File: config.mk
export PLATFORM = asap7
export DESIGN_NAME = uart_boot_loader
export DESIGN_NICKNAME = d
export VERILOG_FILES = /design/src/rtl/boot_pkg.sv /design/src/rtl/uart_rx.sv /design/src/rtl/uart_boot_loader.sv
export SDC_FILE = /design/constraint.sdc
export NUM_CORES = 1
export LEC_CHECK = 0
export BUFFER_PORTS_ARGS = -buffer_cell BUFx2_ASAP7_75t_R
export CAP_MARGIN = 20
export CORE_ASPECT_RATIO = 1.75
export CORE_MARGIN = 1.5
export CORE_UTILIZATION = 35
export CORNER = BC
export CTS_CLUSTER_SIZE = 12
export DETAILED_ROUTE_END_ITERATION = 10
export PLACE_DENSITY = 0.55
export SETUP_SLACK_MARGIN = 40.0
export SYNTH_ARGS = -nofsm -noshare
export SYNTH_HDL_FRONTEND = slang
export SYNTH_SLANG_ARGS = --single-unit
File: constraint.sdc
# times in ps, capacitances in fF
create_clock -name clk -period 220 [get_ports clk]
set_clock_uncertainty 20 [all_clocks]
set_input_delay 0 -clock clk [delete_from_list [all_inputs] [get_ports clk]]
set_output_delay 0 -clock clk [all_outputs]
set_load 1 [all_outputs]
File: src/rtl/boot_pkg.sv
// Shared definitions for the UART boot loader.
// Holds the loader and UART receiver state enums, the image framing
// constants, and a helper that assembles the 16-bit word-count header.
package boot_pkg;

    // Loader FSM states.
    typedef enum logic [2:0] {
        S_LEN0 = 3'd0,
        S_LEN1 = 3'd1,
        S_WORD = 3'd2,
        S_DONE = 3'd3,
        S_ERR  = 3'd4
    } load_state_t;

    // UART receiver states.
    typedef enum logic [1:0] {
        RX_IDLE  = 2'd0,
        RX_START = 2'd1,
        RX_DATA  = 2'd2,
        RX_STOP  = 2'd3
    } rx_state_t;

    // Number of header bytes that carry the word count.
    localparam int LEN_BYTES      = 2;
    // Bytes per instruction word.
    localparam int BYTES_PER_WORD = 4;

    // The header arrives low byte first.
    function automatic logic [15:0] make_len(input logic [7:0] hi, input logic [7:0] lo);
        return {hi, lo};
    endfunction

endpackage

File: src/rtl/uart_rx.sv
// 8N1 UART receiver.
// Synchronises the asynchronous serial line, detects the start bit,
// rejects start-bit glitches at mid-bit, and samples 8 data bits LSB first
// followed by the stop bit.
// Ports:
//   clk        system clock
//   rst        synchronous, active-high reset
//   rx_i       serial input, idle high, asynchronous to clk
//   byte_valid one-cycle pulse when a byte with a valid stop bit is received
//   byte_data  received byte, valid while byte_valid is high
//   frame_err  one-cycle pulse when the stop bit is sampled low
module uart_rx
    import boot_pkg::*;
#(
    parameter int CLKS_PER_BIT = 868
) (
    input  logic       clk,
    input  logic       rst,
    input  logic       rx_i,
    output logic       byte_valid,
    output logic [7:0] byte_data,
    output logic       frame_err
);

    localparam int CNT_W = $clog2(CLKS_PER_BIT);
    localparam logic [CNT_W-1:0] HALF_CNT = CNT_W'(CLKS_PER_BIT / 2 - 1);
    localparam logic [CNT_W-1:0] FULL_CNT = CNT_W'(CLKS_PER_BIT - 1);

    logic            rx_meta_r;
    logic            rx_sync_r;
    logic            rx_prev_r;
    rx_state_t       state_r;
    rx_state_t       state_next_s;
    logic [CNT_W-1:0] cnt_r;
    logic [CNT_W-1:0] cnt_next_s;
    logic [2:0]      bit_idx_r;
    logic [2:0]      bit_idx_next_s;
    logic [7:0]      shift_r;
    logic [7:0]      shift_next_s;
    logic            byte_valid_r;
    logic            byte_valid_next_s;
    logic [7:0]      byte_data_r;
    logic [7:0]      byte_data_next_s;
    logic            frame_err_r;
    logic            frame_err_next_s;

    // Two-flop synchroniser plus a delayed copy for falling-edge detection.
    always_ff @(posedge clk) begin
        if (rst) begin
            rx_meta_r <= 1'b1;
            rx_sync_r <= 1'b1;
            rx_prev_r <= 1'b1;
        end else begin
            rx_meta_r <= rx_i;
            rx_sync_r <= rx_meta_r;
            rx_prev_r <= rx_sync_r;
        end
    end

    // Receiver state and datapath registers.
    always_ff @(posedge clk) begin
        if (rst) begin
            state_r      <= RX_IDLE;
            cnt_r        <= '0;
            bit_idx_r    <= 3'd0;
            shift_r      <= 8'h00;
            byte_valid_r <= 1'b0;
            byte_data_r  <= 8'h00;
            frame_err_r  <= 1'b0;
        end else begin
            state_r      <= state_next_s;
            cnt_r        <= cnt_next_s;
            bit_idx_r    <= bit_idx_next_s;
            shift_r      <= shift_next_s;
            byte_valid_r <= byte_valid_next_s;
            byte_data_r  <= byte_data_next_s;
            frame_err_r  <= frame_err_next_s;
        end
    end

    // Next-state and bit-timing logic.
    always_comb begin
        state_next_s      = state_r;
        cnt_next_s        = cnt_r;
        bit_idx_next_s    = bit_idx_r;
        shift_next_s      = shift_r;
        byte_valid_next_s = 1'b0;
        byte_data_next_s  = byte_data_r;
        frame_err_next_s  = 1'b0;
        case (state_r)
            RX_IDLE: begin
                cnt_next_s     = '0;
                bit_idx_next_s = 3'd0;
                if (rx_prev_r && !rx_sync_r) begin
                    state_next_s = RX_START;
                end else begin
                    state_next_s = RX_IDLE;
                end
            end
            RX_START: begin
                // Re-check the line half a bit in; a high line was a glitch.
                if (cnt_r == HALF_CNT) begin
                    cnt_next_s = '0;
                    if (rx_sync_r) begin
                        state_next_s = RX_IDLE;
                    end else begin
                        state_next_s = RX_DATA;
                    end
                end else begin
                    cnt_next_s = cnt_r + CNT_W'(1'b1);
                end
            end
            RX_DATA: begin
                if (cnt_r == FULL_CNT) begin
                    cnt_next_s     = '0;
                    shift_next_s   = {rx_sync_r, shift_r[7:1]};
                    bit_idx_next_s = bit_idx_r + 3'd1;
                    if (bit_idx_r == 3'd7) begin
                        state_next_s = RX_STOP;
                    end else begin
                        state_next_s = RX_DATA;
                    end
                end else begin
                    cnt_next_s = cnt_r + CNT_W'(1'b1);
                end
            end
            RX_STOP: begin
                if (cnt_r == FULL_CNT) begin
                    cnt_next_s   = '0;
                    state_next_s = RX_IDLE;
                    if (rx_sync_r) begin
                        byte_valid_next_s = 1'b1;
                        byte_data_next_s  = shift_r;
                    end else begin
                        frame_err_next_s = 1'b1;
                    end
                end else begin
                    cnt_next_s = cnt_r + CNT_W'(1'b1);
                end
            end
            default: begin
                state_next_s = RX_IDLE;
                cnt_next_s   = '0;
            end
        endcase
    end

    assign byte_valid = byte_valid_r;
    assign byte_data  = byte_data_r;
    assign frame_err  = frame_err_r;

endmodule

File: src/rtl/uart_boot_loader.sv
// UART boot loader for the single-cycle RV32I core.
// Receives a 2-byte little-endian word count followed by that many
// little-endian 32-bit words, writes each word into instruction memory and
// releases the core from reset once the whole image is in.
// Ports:
//   clk        system clock
//   rst        synchronous, active-high reset
//   rx_i       UART serial input (8N1, idle high)
//   load_en    one-cycle instruction-memory write strobe
//   load_data  assembled instruction word
//   load_addr  word address of load_data
//   core_rst   core reset, held high until the image is complete
//   done       image fully loaded (sticky)
//   err        framing or length error (sticky)
module uart_boot_loader
    import boot_pkg::*;
#(
    parameter int CLKS_PER_BIT = 868,
    parameter int MAX_WORDS    = 256,
    parameter int ADDR_W       = 8
) (
    input  logic              clk,
    input  logic              rst,
    input  logic              rx_i,
    output logic              load_en,
    output logic [31:0]       load_data,
    output logic [ADDR_W-1:0] load_addr,
    output logic              core_rst,
    output logic              done,
    output logic              err
);

    localparam int HDR_BITS = LEN_BYTES * 8;

    logic                byte_valid_s;
    logic [7:0]          byte_data_s;
    logic                frame_err_s;

    load_state_t         state_r;
    load_state_t         state_next_s;
    logic [7:0]          len_lo_r;
    logic [7:0]          len_lo_next_s;
    logic [HDR_BITS-1:0] len_r;
    logic [HDR_BITS-1:0] len_next_s;
    logic [HDR_BITS-1:0] len_full_s;
    logic [1:0]          byte_idx_r;
    logic [1:0]          byte_idx_next_s;
    logic [ADDR_W:0]     word_idx_r;
    logic [ADDR_W:0]     word_idx_next_s;
    logic [ADDR_W:0]     word_inc_s;
    // Lanes for bytes 0..2; byte 3 goes straight into load_data.
    logic [2:0][7:0]     lanes_r;
    logic [2:0][7:0]     lanes_next_s;

    logic                load_en_r;
    logic                load_en_next_s;
    logic [31:0]         load_data_r;
    logic [31:0]         load_data_next_s;
    logic [ADDR_W-1:0]   load_addr_r;
    logic [ADDR_W-1:0]   load_addr_next_s;
    logic                core_rst_r;
    logic                core_rst_next_s;
    logic                done_r;
    logic                done_next_s;
    logic                err_r;
    logic                err_next_s;

    uart_rx #(
        .CLKS_PER_BIT(CLKS_PER_BIT)
    ) u_rx (
        .clk       (clk),
        .rst       (rst),
        .rx_i      (rx_i),
        .byte_valid(byte_valid_s),
        .byte_data (byte_data_s),
        .frame_err (frame_err_s)
    );

    assign len_full_s = make_len(byte_data_s, len_lo_r);
    assign word_inc_s = word_idx_r + {{ADDR_W{1'b0}}, 1'b1};

    // Loader state, counters, lanes and registered outputs.
    always_ff @(posedge clk) begin
        if (rst) begin
            state_r     <= S_LEN0;
            len_lo_r    <= 8'h00;
            len_r       <= '0;
            byte_idx_r  <= 2'd0;
            word_idx_r  <= '0;
            lanes_r     <= '0;
            load_en_r   <= 1'b0;
            load_data_r <= 32'h0000_0000;
            load_addr_r <= '0;
            core_rst_r  <= 1'b1;
            done_r      <= 1'b0;
            err_r       <= 1'b0;
        end else begin
            state_r     <= state_next_s;
            len_lo_r    <= len_lo_next_s;
            len_r       <= len_next_s;
            byte_idx_r  <= byte_idx_next_s;
            word_idx_r  <= word_idx_next_s;
            lanes_r     <= lanes_next_s;
            load_en_r   <= load_en_next_s;
            load_data_r <= load_data_next_s;
            load_addr_r <= load_addr_next_s;
            core_rst_r  <= core_rst_next_s;
            done_r      <= done_next_s;
            err_r       <= err_next_s;
        end
    end

    // Loader next-state, byte assembly and output logic.
    always_comb begin
        state_next_s     = state_r;
        len_lo_next_s    = len_lo_r;
        len_next_s       = len_r;
        byte_idx_next_s  = byte_idx_r;
        word_idx_next_s  = word_idx_r;
        lanes_next_s     = lanes_r;
        load_en_next_s   = 1'b0;
        load_data_next_s = load_data_r;
        load_addr_next_s = load_addr_r;
        done_next_s      = done_r;
        case (state_r)
            S_LEN0: begin
                if (byte_valid_s) begin
                    len_lo_next_s = byte_data_s;
                    state_next_s  = S_LEN1;
                end else if (frame_err_s) begin
                    state_next_s = S_ERR;
                end else begin
                    state_next_s = S_LEN0;
                end
            end
            S_LEN1: begin
                if (byte_valid_s) begin
                    len_next_s = len_full_s;
                    if (len_full_s == '0) begin
                        // Empty image: release the core on the next cycle.
                        state_next_s = S_DONE;
                        done_next_s  = 1'b1;
                    end else if (len_full_s > HDR_BITS'(MAX_WORDS)) begin
                        state_next_s = S_ERR;
                    end else begin
                        state_next_s    = S_WORD;
                        byte_idx_next_s = 2'd0;
                        word_idx_next_s = '0;
                    end
                end else if (frame_err_s) begin
                    state_next_s = S_ERR;
                end else begin
                    state_next_s = S_LEN1;
                end
            end
            S_WORD: begin
                if (byte_valid_s) begin
                    byte_idx_next_s = byte_idx_r + 2'd1;
                    case (byte_idx_r)
                        2'd0: lanes_next_s[0] = byte_data_s;
                        2'd1: lanes_next_s[1] = byte_data_s;
                        2'd2: lanes_next_s[2] = byte_data_s;
                        default: lanes_next_s = lanes_r;
                    endcase
                    if (byte_idx_r == 2'(BYTES_PER_WORD - 1)) begin
                        load_en_next_s   = 1'b1;
                        load_data_next_s = {byte_data_s, lanes_r[2], lanes_r[1], lanes_r[0]};
                        load_addr_next_s = word_idx_r[ADDR_W-1:0];
                        word_idx_next_s  = word_inc_s;
                        // Enter S_DONE together with the final strobe.
                        if (HDR_BITS'(word_inc_s) == len_r) begin
                            state_next_s = S_DONE;
                        end else begin
                            state_next_s = S_WORD;
                        end
                    end else begin
                        state_next_s = S_WORD;
                    end
                end else if (frame_err_s) begin
                    state_next_s = S_ERR;
                end else begin
                    state_next_s = S_WORD;
                end
            end
            S_DONE: begin
                state_next_s = S_DONE;
                done_next_s  = 1'b1;
            end
            S_ERR: begin
                state_next_s = S_ERR;
            end
            default: begin
                state_next_s = S_ERR;
            end
        endcase
        err_next_s      = err_r | (state_next_s == S_ERR);
        core_rst_next_s = ~done_next_s;
    end

    assign load_en   = load_en_r;
    assign load_data = load_data_r;
    assign load_addr = load_addr_r;
    assign core_rst  = core_rst_r;
    assign done      = done_r;
    assign err       = err_r;

endmodule

-- After elaboration in Yosys (flattened, before gate mapping)
Index checks and enable logic that the tools add are counted.
- add/sub/neg operators: 4
- $lt $le $gt $ge: 1
- equality and inequality tests: 22
- multiplexer cells: 40
- bitwise operators: 6
- reductions and logical operators: 23
- operators by type and width (operator ; number):
    9-bit 2-to-1 mux ; 5
    3-bit 2-to-1 mux ; 10
    10-bit one-hot mux with 3 select lines ; 1
    10-bit 2-to-1 mux ; 2
    9-bit one-hot mux with 2 select lines ; 1
    3-bit AND reduction ; 6
    9-bit by 16-bit equality test with 1-bit output ; 1
    16-bit by 9-bit > comparator with 1-bit output (second input constant) ; 1
    16-bit zero test ; 1
    2-bit 2-to-1 mux ; 8
    3-bit one-hot mux with 4 select lines ; 1
    10-bit by 1-bit adder with 10-bit output (second input constant) ; 1
    10-bit equality test (second input constant) ; 1
    10-bit by 9-bit equality test with 1-bit output (second input constant) ; 1
    2-bit by 1-bit != test with 1-bit output (second input constant) ; 5
    9-bit by 1-bit adder with 9-bit output (second input constant) ; 1
    2-bit equality test (second input constant) ; 4
    1-bit 2-to-1 mux ; 8
    2-bit one-hot mux with 4 select lines ; 1
    2-bit AND reduction ; 4
    3-bit by 2-bit equality test with 1-bit output (second input constant) ; 2
    3-bit equality test (second input constant) ; 2
    2-bit != test (second input constant) ; 3
    3-bit one-hot mux with 2 select lines ; 1
    other kinds (17) ; 25
- register bits after elaboration: 142
- bits of input ports: 3
- output and inout bits: 44
- word-level logic and storage cells: 120

-- Longest topological paths before layout
Gate-level depths: netlist (run 1).
- word-level depth: 8
- gate-level depth with buffers: 8
- depth with buffers taken out: 5

-- Hierarchy
From an unflattened synthesis (run 1), not the netlist that was laid out.
- cell total of the unflattened synthesis: 692
- area total of the unflattened synthesis: 91.577 sq um
- modules (own cells, without submodules) (module ; instances ; cells an instance ; area each (sq um) ; sequential area each (sq um)):
    uart_boot_loader ; 1 ; 517 ; 68.730 ; 30.910
    uart_rx ; 1 ; 175 ; 22.847 ; 10.498

-- Worst setup path after synthesis (run 1)
Ideal clock, no wire load.
- path kind: register -> register
- from: reg state_r[2]
- to: reg lanes_r[21] in the netlist's numbering
- setup time: 15.2 ps
- arrival: 193.5 ps
- required time: 184.8 ps
- slack: -8.7 ps
- cell stages (with the launch flop): 9
- buffers on the path: 3
- period minus slack after synthesis: 228.7 ps
- cell sequence: DFFHQNx1 NAND2x2 OR4x1 BUFx3 OR2x2 BUFx3 BUFx6f NAND2x1 OA211x2
- cells in the longest elaborated chain, start to end: 2
- ends and longest elaborated chain (what ; RTL line ; RTL):
    start: declaration ; uart_boot_loader.sv:39 ; load_state_t state_r;
    start signal: assignment ; uart_boot_loader.sv:98 ; state_r <= state_next_s;
    3-bit by 2-bit equality test with 1-bit output ; uart_boot_loader.sv:125 ; case (state_r)
    3-bit AND reduction (no line) ; - ;
    end signal: assignment ; uart_boot_loader.sv:103 ; lanes_r <= lanes_next_s;
    end: declaration ; uart_boot_loader.sv:52 ; logic [2:0][7:0] lanes_r;
No other way between the ends.
A chain may end at the register's enable or synchronous reset.

-- Final worst setup path (run 1)
- from: reg u_rx.cnt_r[2]
- to: reg u_rx.byte_data_r[2] (netlist: u_rx.byte_data[2])
- cells in the longest elaborated chain, start to end: 2
- ends and longest elaborated chain (what ; RTL line ; RTL):
    start: declaration ; uart_rx.sv:34 ; logic [CNT_W-1:0] cnt_r;
    start signal: assignment ; uart_rx.sv:72 ; cnt_r <= cnt_next_s;
    10-bit equality test ; uart_rx.sv:128 ; if (cnt_r == FULL_CNT) begin
    3-bit AND reduction (no line) ; - ;
    end signal: assignment ; uart_rx.sv:76 ; byte_data_r <= byte_data_next_s;
    end: declaration ; uart_rx.sv:42 ; logic [7:0] byte_data_r;
No other way between the ends.

==> metrics.md, run 1 <==
| Metric | Value |
|---|---|
| H-tree depth | `4` |
| Placement Cell Area | `around 100 um2` |
| Commonest non-fill, non-tap cell in the layout | `DFFHQNx1` |
| Critical path endpoint | `u_rx.byte_data[2]$_SDFFE_PP0P_` |
| Yosys cell types | `36` |
| Global route overflow | `0` |
| Reg2Reg Depth | `6` |
| Number of global-route vias before repair | `6327` |
| PortBufs | `between 40 and 50` |
| Die height | `about 24 um` |
| Minimum clock period | `roughly 210 ps` |
| Syn-to-layout area delta | `27.9%` |
| Via/cell ratio | `6.53` |
| First-pass GRT wire length | `3.08 mm` |
| DR WL M3 | `between 1 and 1.5 mm` |
| Outcome | `finished clean` |
| Syn Area/Cell | `0.131 um2` |
| TritonCTS Buffers | `17` |
| Ratio of final minimum period to clock period | `94.4%` |
| Lkg Pwr | `about 90 nW` |
| Final wirelength | `2.00 mm` |
| R2R Path Start | `u_rx.cnt_r[2]$_SDFF_PP0_` |
| DRC viols | `0` |
| Longest Clk Path Bufs | `2` |
| Via Count | `6543` |
| Finish-stage setup viols | `0` |
| Fin Setup TNS | `0 ps` |
| CP endpoint kind | `flop` |
| M4 Wirelength | `83 um` |
| Yosys synthesis warning count | `1` |
| Setup CP Type | `flop to flop` |
| Drt first pass iters | `4` |
| Max_slew headroom | `75.3%` |
| Total GRT Usage | `6.57%` |
| Root Buffer | `BUFx8` |
| Sequential fraction of the synthesis area | `44.9%` |
| Worst min path class | `primary input to flop` |
| Max FO, Critical Path | `16` |
| Inserted Diodes | `0` |
| CTS clk-pin slew, worst paths | `12 ps` |
| Max_cap viols | `0` |
| Final Hold Fails | `0` |
| Synth Cell Area | `92.2 um2` |
| Initial drt markers | `146` |
| Core outline area | `261 um2` |
| Worst hold margin | `4.70 ps` |
| Largest net degree at the start of global routing | `49` |
| Worst Path Required | `249 ps` |
| Least-Margin Pin Slew | `79.1 ps` |
| RSZ-0062 raised after global routing | `yes` |
| Row count | `between 70 and 80` |
| Latest clock arrival within the worst-skew pair | `approximately 60 ps` |
| CTS sink count | `around 140` |
| Post-Syn Nets | `705` |
| Nets | `approximately 830` |
| WL/cell | `2.00 um` |
| CP startpoint kind | `flop` |
| Final Worst Setup Slack | `12.4 ps` |
| F_max | `4820 MHz` |
| Num ports | `47` |
| Critical Path AT | `237 ps` |
| Yosys reg bits | `142` |
| Initial Util | `35.3%` |
| Die ar. | `374 um2` |
| Most frequent cells in the layout | `DFFHQNx1 (133), OA211x2 (104), INVx1 (99)` |
| Die Wd | `15.3 um` |
| Worst setup path start | `u_rx.cnt_r[2]$_SDFF_PP0_` |
| GP Congestion | `roughly 0.52` |
| Slew Limit Fails | `0` |
| Share of cells above drive strength 1 | `47.4%` |
| DP Worst Slack | `7.00 ps` |
| Cell area after layout | `between 100 and 150 um2` |
| Post-route ant nets | `0` |
| CTS tree | `done` |
| Peak VDD IR | `7.39 mV` |
| Flop2flop setup slack | `roughly 12 ps` |
| Gate count after technology mapping | `702` |
| Power per cell area | `20000 mW/mm2` |
| Wl on M2 | `~690 um` |
| FF-to-FF End | `u_rx.byte_data[2]$_SDFFE_PP0P_` |
| Detailed Place HPWL | `1.32 mm` |
| Total chip power | `0.00236 W` |
-- area by class of cell --
cell class | count | area, um2
clock buffer | 21 | 6.21
clock inverter | 11 | 1.37
fill | 1289 | 143
inverter | 107 | 4.83
multi-input combinational | 409 | 45.4
sequential | 142 | 41.5
tap | 158 | 4.61
timing repair buffer | 154 | 14.1
-- per-layer routing --
| layer | track usage (%) | share of wire, % |
|---|---|---|
| M5 | 2.46 | 2.7 |
| M2 | 11.7 | 34 |
| M7 | 0 | 0 |
| M4 | 1.66 | 4.2 |
| M3 | 15.7 | 59 |
| M6 | 0 | 0 |
-- worst max-delay path: stages (launching register included) --
cell and delay [ps]:
DFFHQNx2 46, NAND2x1 8, OR5x1 36, OR5x1 32, BUFx6f 21, NAND2x1 9
OA211x2 20
-- per-stage QoR --
stage | utilization (%) | cells
CTS | 43.9 | 985
floorplan | - | 702
finish | 45.1 | 1002
global placement | 38.9 | 905
detailed placement | 38.9 | 905
global route | 45.1 | 1002
-- cell families (layout without fill, tap and decap cells) --
family	Yosys count	after routing	synth area share, %
flip-flops	142	142	44.9
XOR/XNOR	11	11	1.94
buffers and inverters	154	293	9.31
AND/OR/NAND/NOR	232	233	23.1
AO/OA/AOI/OAI	163	165	20.7
-- power by group --
part            total, W  internal [W]  switching [W]
Sequential      0.000979      0.000978    0.000000892
Clock            0.00135      0.000845       0.000507
Combinational  0.0000329     0.0000120      0.0000208
-- cell usage after synthesis (all sizes together) --
master	n	area (um2)
OR3	22	1.94
OR5	8	0.933
AO32	6	0.700
AOI21	9	1.05
NAND2	112	9.86
NAND3	2	0.321
XNOR2	7	1.15
AND2	8	0.700
AND3	20	1.75
AO31	2	0.467
DFFHQN	142	41.4
AO22	6	0.787
NOR3	2	0.321
AND5	5	0.583
INV	107	4.69
AO211	2	0.467
AO221	1	0.146
AND4	13	1.33
AO21	18	1.57
XOR2	4	0.642
OA211	104	12.1
BUF	47	3.89
OAI21	4	0.467
OA21	9	0.919
OR2	14	1.22
OA31	1	0.219
OR4	6	0.612
NOR2	20	1.75
AOI221	1	0.204
-- sequential cells by signal, indices dropped and copies added, names as in the netlist, 2 cells and up --
signal / cells
u_rx.bit_idx_r: 3
state_r: 3
u_rx.state_r: 2
u_rx.byte_data: 8
word_idx_r: 9
len_lo_r: 8
len_r: 16
u_rx.cnt_r: 10
u_rx.shift_r: 8
lanes_r: 24
byte_idx_r: 2
load_addr: 8
load_data: 32
-- timing repair --
action | in CTS | in global routing
hold buffers | 12 | 0
setup endpoints to repair | 129 | 134
setup buffers | 25 | 15
resized for setup | 41 | 31
gates cloned | 11 | 2
pin swaps | 68 | 64
hold endpoints to repair | 49 | 0
-- how the worst min path moves through the flow --
stage / startpoint / endpoint / slack, ps / depth (start not counted)
after CTS: rx_i / u_rx.rx_meta_r$_SDFF_PP1_ / 2 / 8
final: rst / state_r[0]$_SDFF_PP0_ / 5 / 8
after global routing: rx_i / u_rx.rx_meta_r$_SDFF_PP1_ / 6 / 8
after detailed placement: rx_i / u_rx.rx_meta_r$_SDFF_PP1_ / -4 / 2
after floorplan: rx_i / u_rx.rx_meta_r$_SDFF_PP1_ / -15 / 1
after global placement: rx_i / u_rx.rx_meta_r$_SDFF_PP1_ / -4 / 2
No activity file was read; power rests on OpenSTA's default activity.
==> run 2, diff against run 1 <==
--- a/config.mk
+++ b/config.mk
@@ -5,16 +5,18 @@
 export SDC_FILE = /design/constraint.sdc
 export NUM_CORES = 1
 export LEC_CHECK = 0
-export BUFFER_PORTS_ARGS = -buffer_cell BUFx2_ASAP7_75t_R
 export CAP_MARGIN = 20
 export CORE_ASPECT_RATIO = 1.75
 export CORE_MARGIN = 1.5
 export CORE_UTILIZATION = 35
 export CORNER = BC
+export CTS_BUF_LIST = BUFx4_ASAP7_75t_R BUFx8_ASAP7_75t_R
 export CTS_CLUSTER_SIZE = 12
 export DETAILED_ROUTE_END_ITERATION = 10
-export PLACE_DENSITY = 0.55
+export DONT_BUFFER_PORTS = 1
+export PLACE_DENSITY = 0.53
 export SETUP_SLACK_MARGIN = 40.0
+export SKIP_LAST_GASP = 1
 export SYNTH_ARGS = -nofsm -noshare
 export SYNTH_HDL_FRONTEND = slang
 export SYNTH_SLANG_ARGS = --single-unit
==> metrics.md, run 2 (synthesis results as in run 1) <==
| Metric | Value |
|---|---|
| Max_slew headroom | `73.5% (-1.8 points)` |
| Final Worst Setup Slack | `14.8 ps (+2.40 ps)` |
| Flop2flop setup slack | `15 ps (+2 ps)` |
| Power per cell area | `16100 mW/mm2 (-20%)` |
| Nets | `803 (-3.7%)` |
| Max FO, Critical Path | `8 (-8)` |
| Most frequent cells in the layout | `DFFHQNx1 (133), OA211x2 (104), INVx1 (97)` |
| Final wirelength | `1.97 mm (-1.7%)` |
| CTS sink count | `142 (unchanged)` |
| Final Hold Fails | `0 (unchanged)` |
| Global route overflow | `0 (unchanged)` |
| Share of cells above drive strength 1 | `45.3% (-2.1 points)` |
| Row count | `79 (unchanged)` |
| Top Layer Used | `M5` |
| Worst min path class | `primary input to flop` |
| Total GRT Usage | `6.47% (-0.10 points)` |
| H-tree depth | `4 (unchanged)` |
| GP Congestion | `0.539 (+3.7%)` |
| Post-route ant nets | `0 (unchanged)` |
| Crit-path max cell delay | `47 ps (about the same)` |
| CP max-delay cell | `DFFHQNx2` |
| TritonCTS Buffers | `17 (unchanged)` |
| Via Count | `6350 (-2.9%)` |
| Root Buffer | `BUFx8` |
| Outcome | `finished clean` |
| CP endpoint kind | `flop` |
| Finish-stage setup viols | `0 (unchanged)` |
| Wl on M2 | `654 um (-4.9%)` |
| Commonest non-fill, non-tap cell in the layout | `DFFHQNx1` |
| DP Worst Slack | `2.63 ps (-4.37 ps)` |
| Longest Clk Path Bufs | `2 (unchanged)` |
| Die height | `24.5 um (unchanged)` |
| FF/Latch Area | `41.5 um2 (unchanged)` |
| RSZ-0062 raised after global routing | `yes` |
| Die Wd | `15.3 um (unchanged)` |
| Core outline area | `261 um2 (unchanged)` |
| Cells along the critical path | `NAND2x1 -> OR5x1 -> OR5x1 -> BUFx6f -> NAND2x1 -> OA211x2` |
| Peak VDD IR | `4.36 mV (-41%)` |
| Number of flip-flops in the largest register | `32 (unchanged)` |
| Detailed Place HPWL | `1.27 mm (-3.9%)` |
| PortBufs | `0 (-100%)` |
| Latest clock arrival within the worst-skew pair | `50 ps (-10 ps)` |
| Via/cell ratio | `6.55 (+0.25%)` |
| Number of global-route vias before repair | `6110 (-3.4%)` |
| DR WL M3 | `1.15 mm (-1.8%)` |
| Inserted Diodes | `0 (unchanged)` |
| Critical Path AT | `225 ps (-11 ps)` |
| CTS clk-pin slew, worst paths | `12 ps (about the same)` |
| Ratio of final minimum period to clock period | `93.3% (-1.1 points)` |
| Filler cell count | `1279 (-0.78%)` |
| F_max | `4870 MHz (+1.2%)` |
| Initial drt markers | `151 (+3.4%)` |
| Multi-input gate area | `45.4 um2 (unchanged)` |
| WL/cell | `2.03 um (+1.5%)` |
| Num ports | `47 (unchanged)` |
| Lkg Pwr | `86.7 nW (-4.5%)` |
| First-pass GRT wire length | `3.02 mm (-1.9%)` |
| Slew Limit Fails | `0 (unchanged)` |
| Fin Setup TNS | `0 ps (unchanged)` |
| Die ar. | `374 um2 (unchanged)` |
| Syn-to-layout area delta | `22.4%` |
| CTS tree | `done` |
| Drt first pass iters | `4 (unchanged)` |
| Max_cap viols | `0 (unchanged)` |
| Setup CP Type | `flop to flop` |
| Largest net degree at the start of global routing | `55 (+12%)` |
| Initial Util | `35.3% (unchanged)` |
| Least-Margin Pin Slew | `84.9 ps (+5.81 ps)` |
| Worst Path Required | `240 ps (-9 ps)` |
| M4 Wirelength | `100 um (+20%)` |
| CP startpoint kind | `flop` |
| DRC viols | `0 (unchanged)` |
| Minimum clock period | `205 ps (-2.40 ps)` |
run 2: path summary, 6_finish.rpt:
check / from / end / cells past startpoint
worst max-delay path: u_rx.cnt_r[3]$_SDFF_PP0_ / u_rx.byte_data[3]$_SDFFE_PP0P_ / 6
worst min-delay path: rx_i / u_rx.rx_meta_r$_SDFF_PP1_ / 7
worst max register to register: u_rx.cnt_r[3]$_SDFF_PP0_ / u_rx.byte_data[3]$_SDFFE_PP0P_ / 6
worst min register to register: u_rx.rx_meta_r$_SDFF_PP1_ / u_rx.rx_sync_r$_SDFF_PP1_ / 1
run 2: critical path, delay by kind of cell (launching register included):
kind / cells / cell delay, ps
flops: 1 / 47
compound gates: 1 / 20
simple gates: 4 / 89
buf+inv: 1 / 19
run 2: power breakdown:
part	switching (W)	total (W)	internal (W)
registers	0.000000943	0.000976	0.000976
logic	0.0000204	0.0000302	0.00000977
clock network	0.000383	0.000807	0.000424
run 2: layout make-up:
type                            instances  share of cell area [%]
Clock buffer                           21                    3.06
Timing Repair Buffer                  123                    10.9
Tap cell                              158                    4.08
Multi-Input combinational cell        409                    40.2
Inverter                              107                    4.30
Clock inverter                         10                   0.711
Sequential cell                       142                    36.8
run 2: per-layer routing:
layer | up-vias | global-route usage (%)
M1 | 2578 | -
M2 | 3496 | 11.4
M3 | 227 | 15.4
M4 | 49 | 1.97
M5 | 0 | 2.20
M6 | 0 | 0
M7 | - | 0
run 2: through the flow:
step	cell area (um2)	hold WS [ps]	std cells	power, W	util (%)
floorplan	94.1	-15.4	702	0.00103	-
global placement	98.2	-20.8	858	0.00103	37.6
detailed placement	98.2	-21.0	858	0.00103	37.6
CTS	110	2.95	955	0.00183	42.1
global route	113	2.11	970	0.00186	43.2
finish	113	4.79	970	0.00181	43.2
run 2: timing repair:
| action | 4_1_cts | 5_1_grt |
|---|---|---|
| pin swaps | 61 | 54 |
| hold buffers | 18 | 0 |
| hold endpoints to repair | 87 | 0 |
| gates resized for setup | 57 | 30 |
| endpoints found under the setup margin | 121 | 137 |
| gates cloned | 14 | 2 |
| setup buffers | 34 | 13 |
==> run 3, diff against run 2 <==
--- a/config.mk
+++ b/config.mk
@@ -14,7 +14,7 @@
 export CTS_CLUSTER_SIZE = 12
 export DETAILED_ROUTE_END_ITERATION = 10
 export DONT_BUFFER_PORTS = 1
-export PLACE_DENSITY = 0.53
+export PLACE_DENSITY_LB_ADDON = 0.08
 export SETUP_SLACK_MARGIN = 40.0
 export SKIP_LAST_GASP = 1
 export SYNTH_ARGS = -nofsm -noshare
==> metrics.md, run 3 (synthesis results as in run 1) <==
| Metric | Value |
|---|---|
| Outcome | `finished clean` |
| Slew Limit Fails | `0 (unchanged)` |
| Die ar. | `374 um2 (unchanged)` |
| CP startpoint kind | `flop` |
| TritonCTS Buffers | `17 (unchanged)` |
| First-pass GRT wire length | `3.26 mm (+7.9%)` |
| Util after Layout | `43.8% (+0.65 points)` |
| H-tree depth | `4 (unchanged)` |
| Peak VDD IR | `5.33 mV (+22%)` |
| Power per cell area | `16400 mW/mm2 (+2.0%)` |
| Worst hold margin | `4.76 ps (-0.0270 ps)` |
| Max_slew headroom | `74.4% (+0.89 points)` |
| Final Hold Fails | `0 (unchanged)` |
| Via Count | `6506 (+2.5%)` |
| Ratio of final minimum period to clock period | `94.0% (+0.77 points)` |
| GP Congestion | `0.533 (-1.1%)` |
| Nets | `813 (+1.2%)` |
| Share of cells above drive strength 1 | `45.6% (+0.24 points)` |
| Commonest non-fill, non-tap cell in the layout | `DFFHQNx1` |
| Drt first pass iters | `4 (unchanged)` |
| PortBufs | `0 (unchanged)` |
| Latest clock arrival within the worst-skew pair | `49 ps (about the same)` |
| Most frequent cells in the layout | `DFFHQNx1 (130), OA211x2 (104), INVx1 (96)` |
| Fin Setup TNS | `0 ps (unchanged)` |
| F_max | `4830 MHz (-0.82%)` |
| Lkg Pwr | `89.4 nW (+3.1%)` |
| CTS sink count | `142 (unchanged)` |
| Longest Clk Path Bufs | `2 (unchanged)` |
| Worst Path Required | `240 ps (about the same)` |
| DP Worst Slack | `5.09 ps (+2.46 ps)` |
| CP endpoint kind | `flop` |
| Final Worst Setup Slack | `13.1 ps (-1.69 ps)` |
| CTS clk-pin slew, worst paths | `13 ps (about the same)` |
| Global route overflow | `0 (unchanged)` |
| DRC viols | `0 (unchanged)` |
| Num ports | `47 (unchanged)` |
| Hold_sp | `rx_i` |
| Max_cap viols | `0 (unchanged)` |
| Initial Util | `35.3% (unchanged)` |
| WL/cell | `2.17 um (+6.9%)` |
| Die Wd | `15.3 um (unchanged)` |
| CTS tree | `done` |
| Setup CP Type | `flop to flop` |
| Global Route M3 Usage | `16.9% (+1.4 points)` |
| Core outline area | `261 um2 (unchanged)` |
| RSZ-0062 raised after global routing | `yes` |
| Reg2Reg Depth | `7 (+1)` |
| R2R Path Start | `u_rx.cnt_r[3]$_SDFF_PP0_` |
| Syn-to-layout area delta | `24.2%` |
| Die height | `24.5 um (unchanged)` |
| Post-route ant nets | `0 (unchanged)` |
| Detailed Place HPWL | `1.35 mm (+6.7%)` |
| Total chip power | `0.00188 W (+3.5%)` |
| GRT Max-Usage Layer | `M3` |
| Worst setup path start | `u_rx.cnt_r[3]$_SDFF_PP0_` |
| Initial drt markers | `144 (-4.6%)` |
| Via/cell ratio | `6.63 (+1.3%)` |
| Number of flip-flops in the largest register | `32 (unchanged)` |
| Max FO, Critical Path | `7 (-1)` |
| Minimum clock period | `207 ps (+1.69 ps)` |
| Total GRT Usage | `7.08% (+0.61 points)` |
| Inserted Diodes | `0 (unchanged)` |
| Finish-stage setup viols | `0 (unchanged)` |
| Final wirelength | `2.13 mm (+8.1%)` |
| Hold Crit Depth | `7 (unchanged)` |
| Least-Margin Pin Slew | `82.1 ps (-2.86 ps)` |
| Largest net degree at the start of global routing | `33 (-40%)` |
| Worst min path class | `primary input to flop` |
| M2 GRT Util | `13.0% (+1.5 points)` |
| Number of global-route vias before repair | `6138 (+0.46%)` |
| Row count | `79 (unchanged)` |
| Root Buffer | `BUFx8` |
| M4 Usage GRT | `1.94% (-0.032 points)` |
| Critical Path AT | `227 ps (+2 ps)` |
==> run 3: path summary, 6_finish.rpt <==
kind                                                      to  slack [ps]
worst max-delay path            u_rx.shift_r[2]$_SDFFE_PP0P_          13
worst min register to register                err$_SDFF_PP0_          17
worst min-delay path               u_rx.rx_meta_r$_SDFF_PP1_           5
worst max register to register  u_rx.shift_r[2]$_SDFFE_PP0P_          13
==> run 3: metrics by stage <==
stage | std cells | area (um2)
after CTS | 964 | 111
after global routing | 981 | 115
after detailed placement | 861 | 98.5
after global placement | 861 | 98.5
final | 981 | 115
after floorplan | 702 | 94.1
==> run 3: worst max-delay path: stages (launching register included) <==
cell      delay, ps
DFFHQNx2         48
BUFx3            16
AND2x4           16
NAND2x2           7
OR5x1            39
BUFx6f           19
NAND2x1          10
OA211x2          20
==> run 3: power by group <==
group	switching [W]	internal (W)	leakage, nW
Sequential	0.000000935	0.000976	23.8
Clock	0.000385	0.000480	3.91
Combinational	0.0000221	0.0000130	61.6
Total	0.000408	0.00147	89.4
==> run 3: cell type report <==
type | count | area (um2)
fill | 1322 | 147
sequential | 142 | 41.6
clock buffer | 23 | 3.95
tap | 158 | 4.61
multi-input combinational | 409 | 45.0
timing repair buffer | 133 | 13.9
inverter | 107 | 4.93
clock inverter | 9 | 0.700
==> run 3: routing by layer <==
metal	wire, um	up-vias
M4	123	50
M3	1250	272
M2	703	3585
M1	-	2599
M7	0	-
M6	0	0
M5	52	0
==> run 3: repair_timing <==
action                                  CTS  global route
pin swaps                                49            64
setup buffers                            30            15
endpoints found under the hold margin    48             0
gates resized for setup                  62            38
endpoints found under the setup margin  129           133
hold buffers                             27             0
gates cloned                             14             2
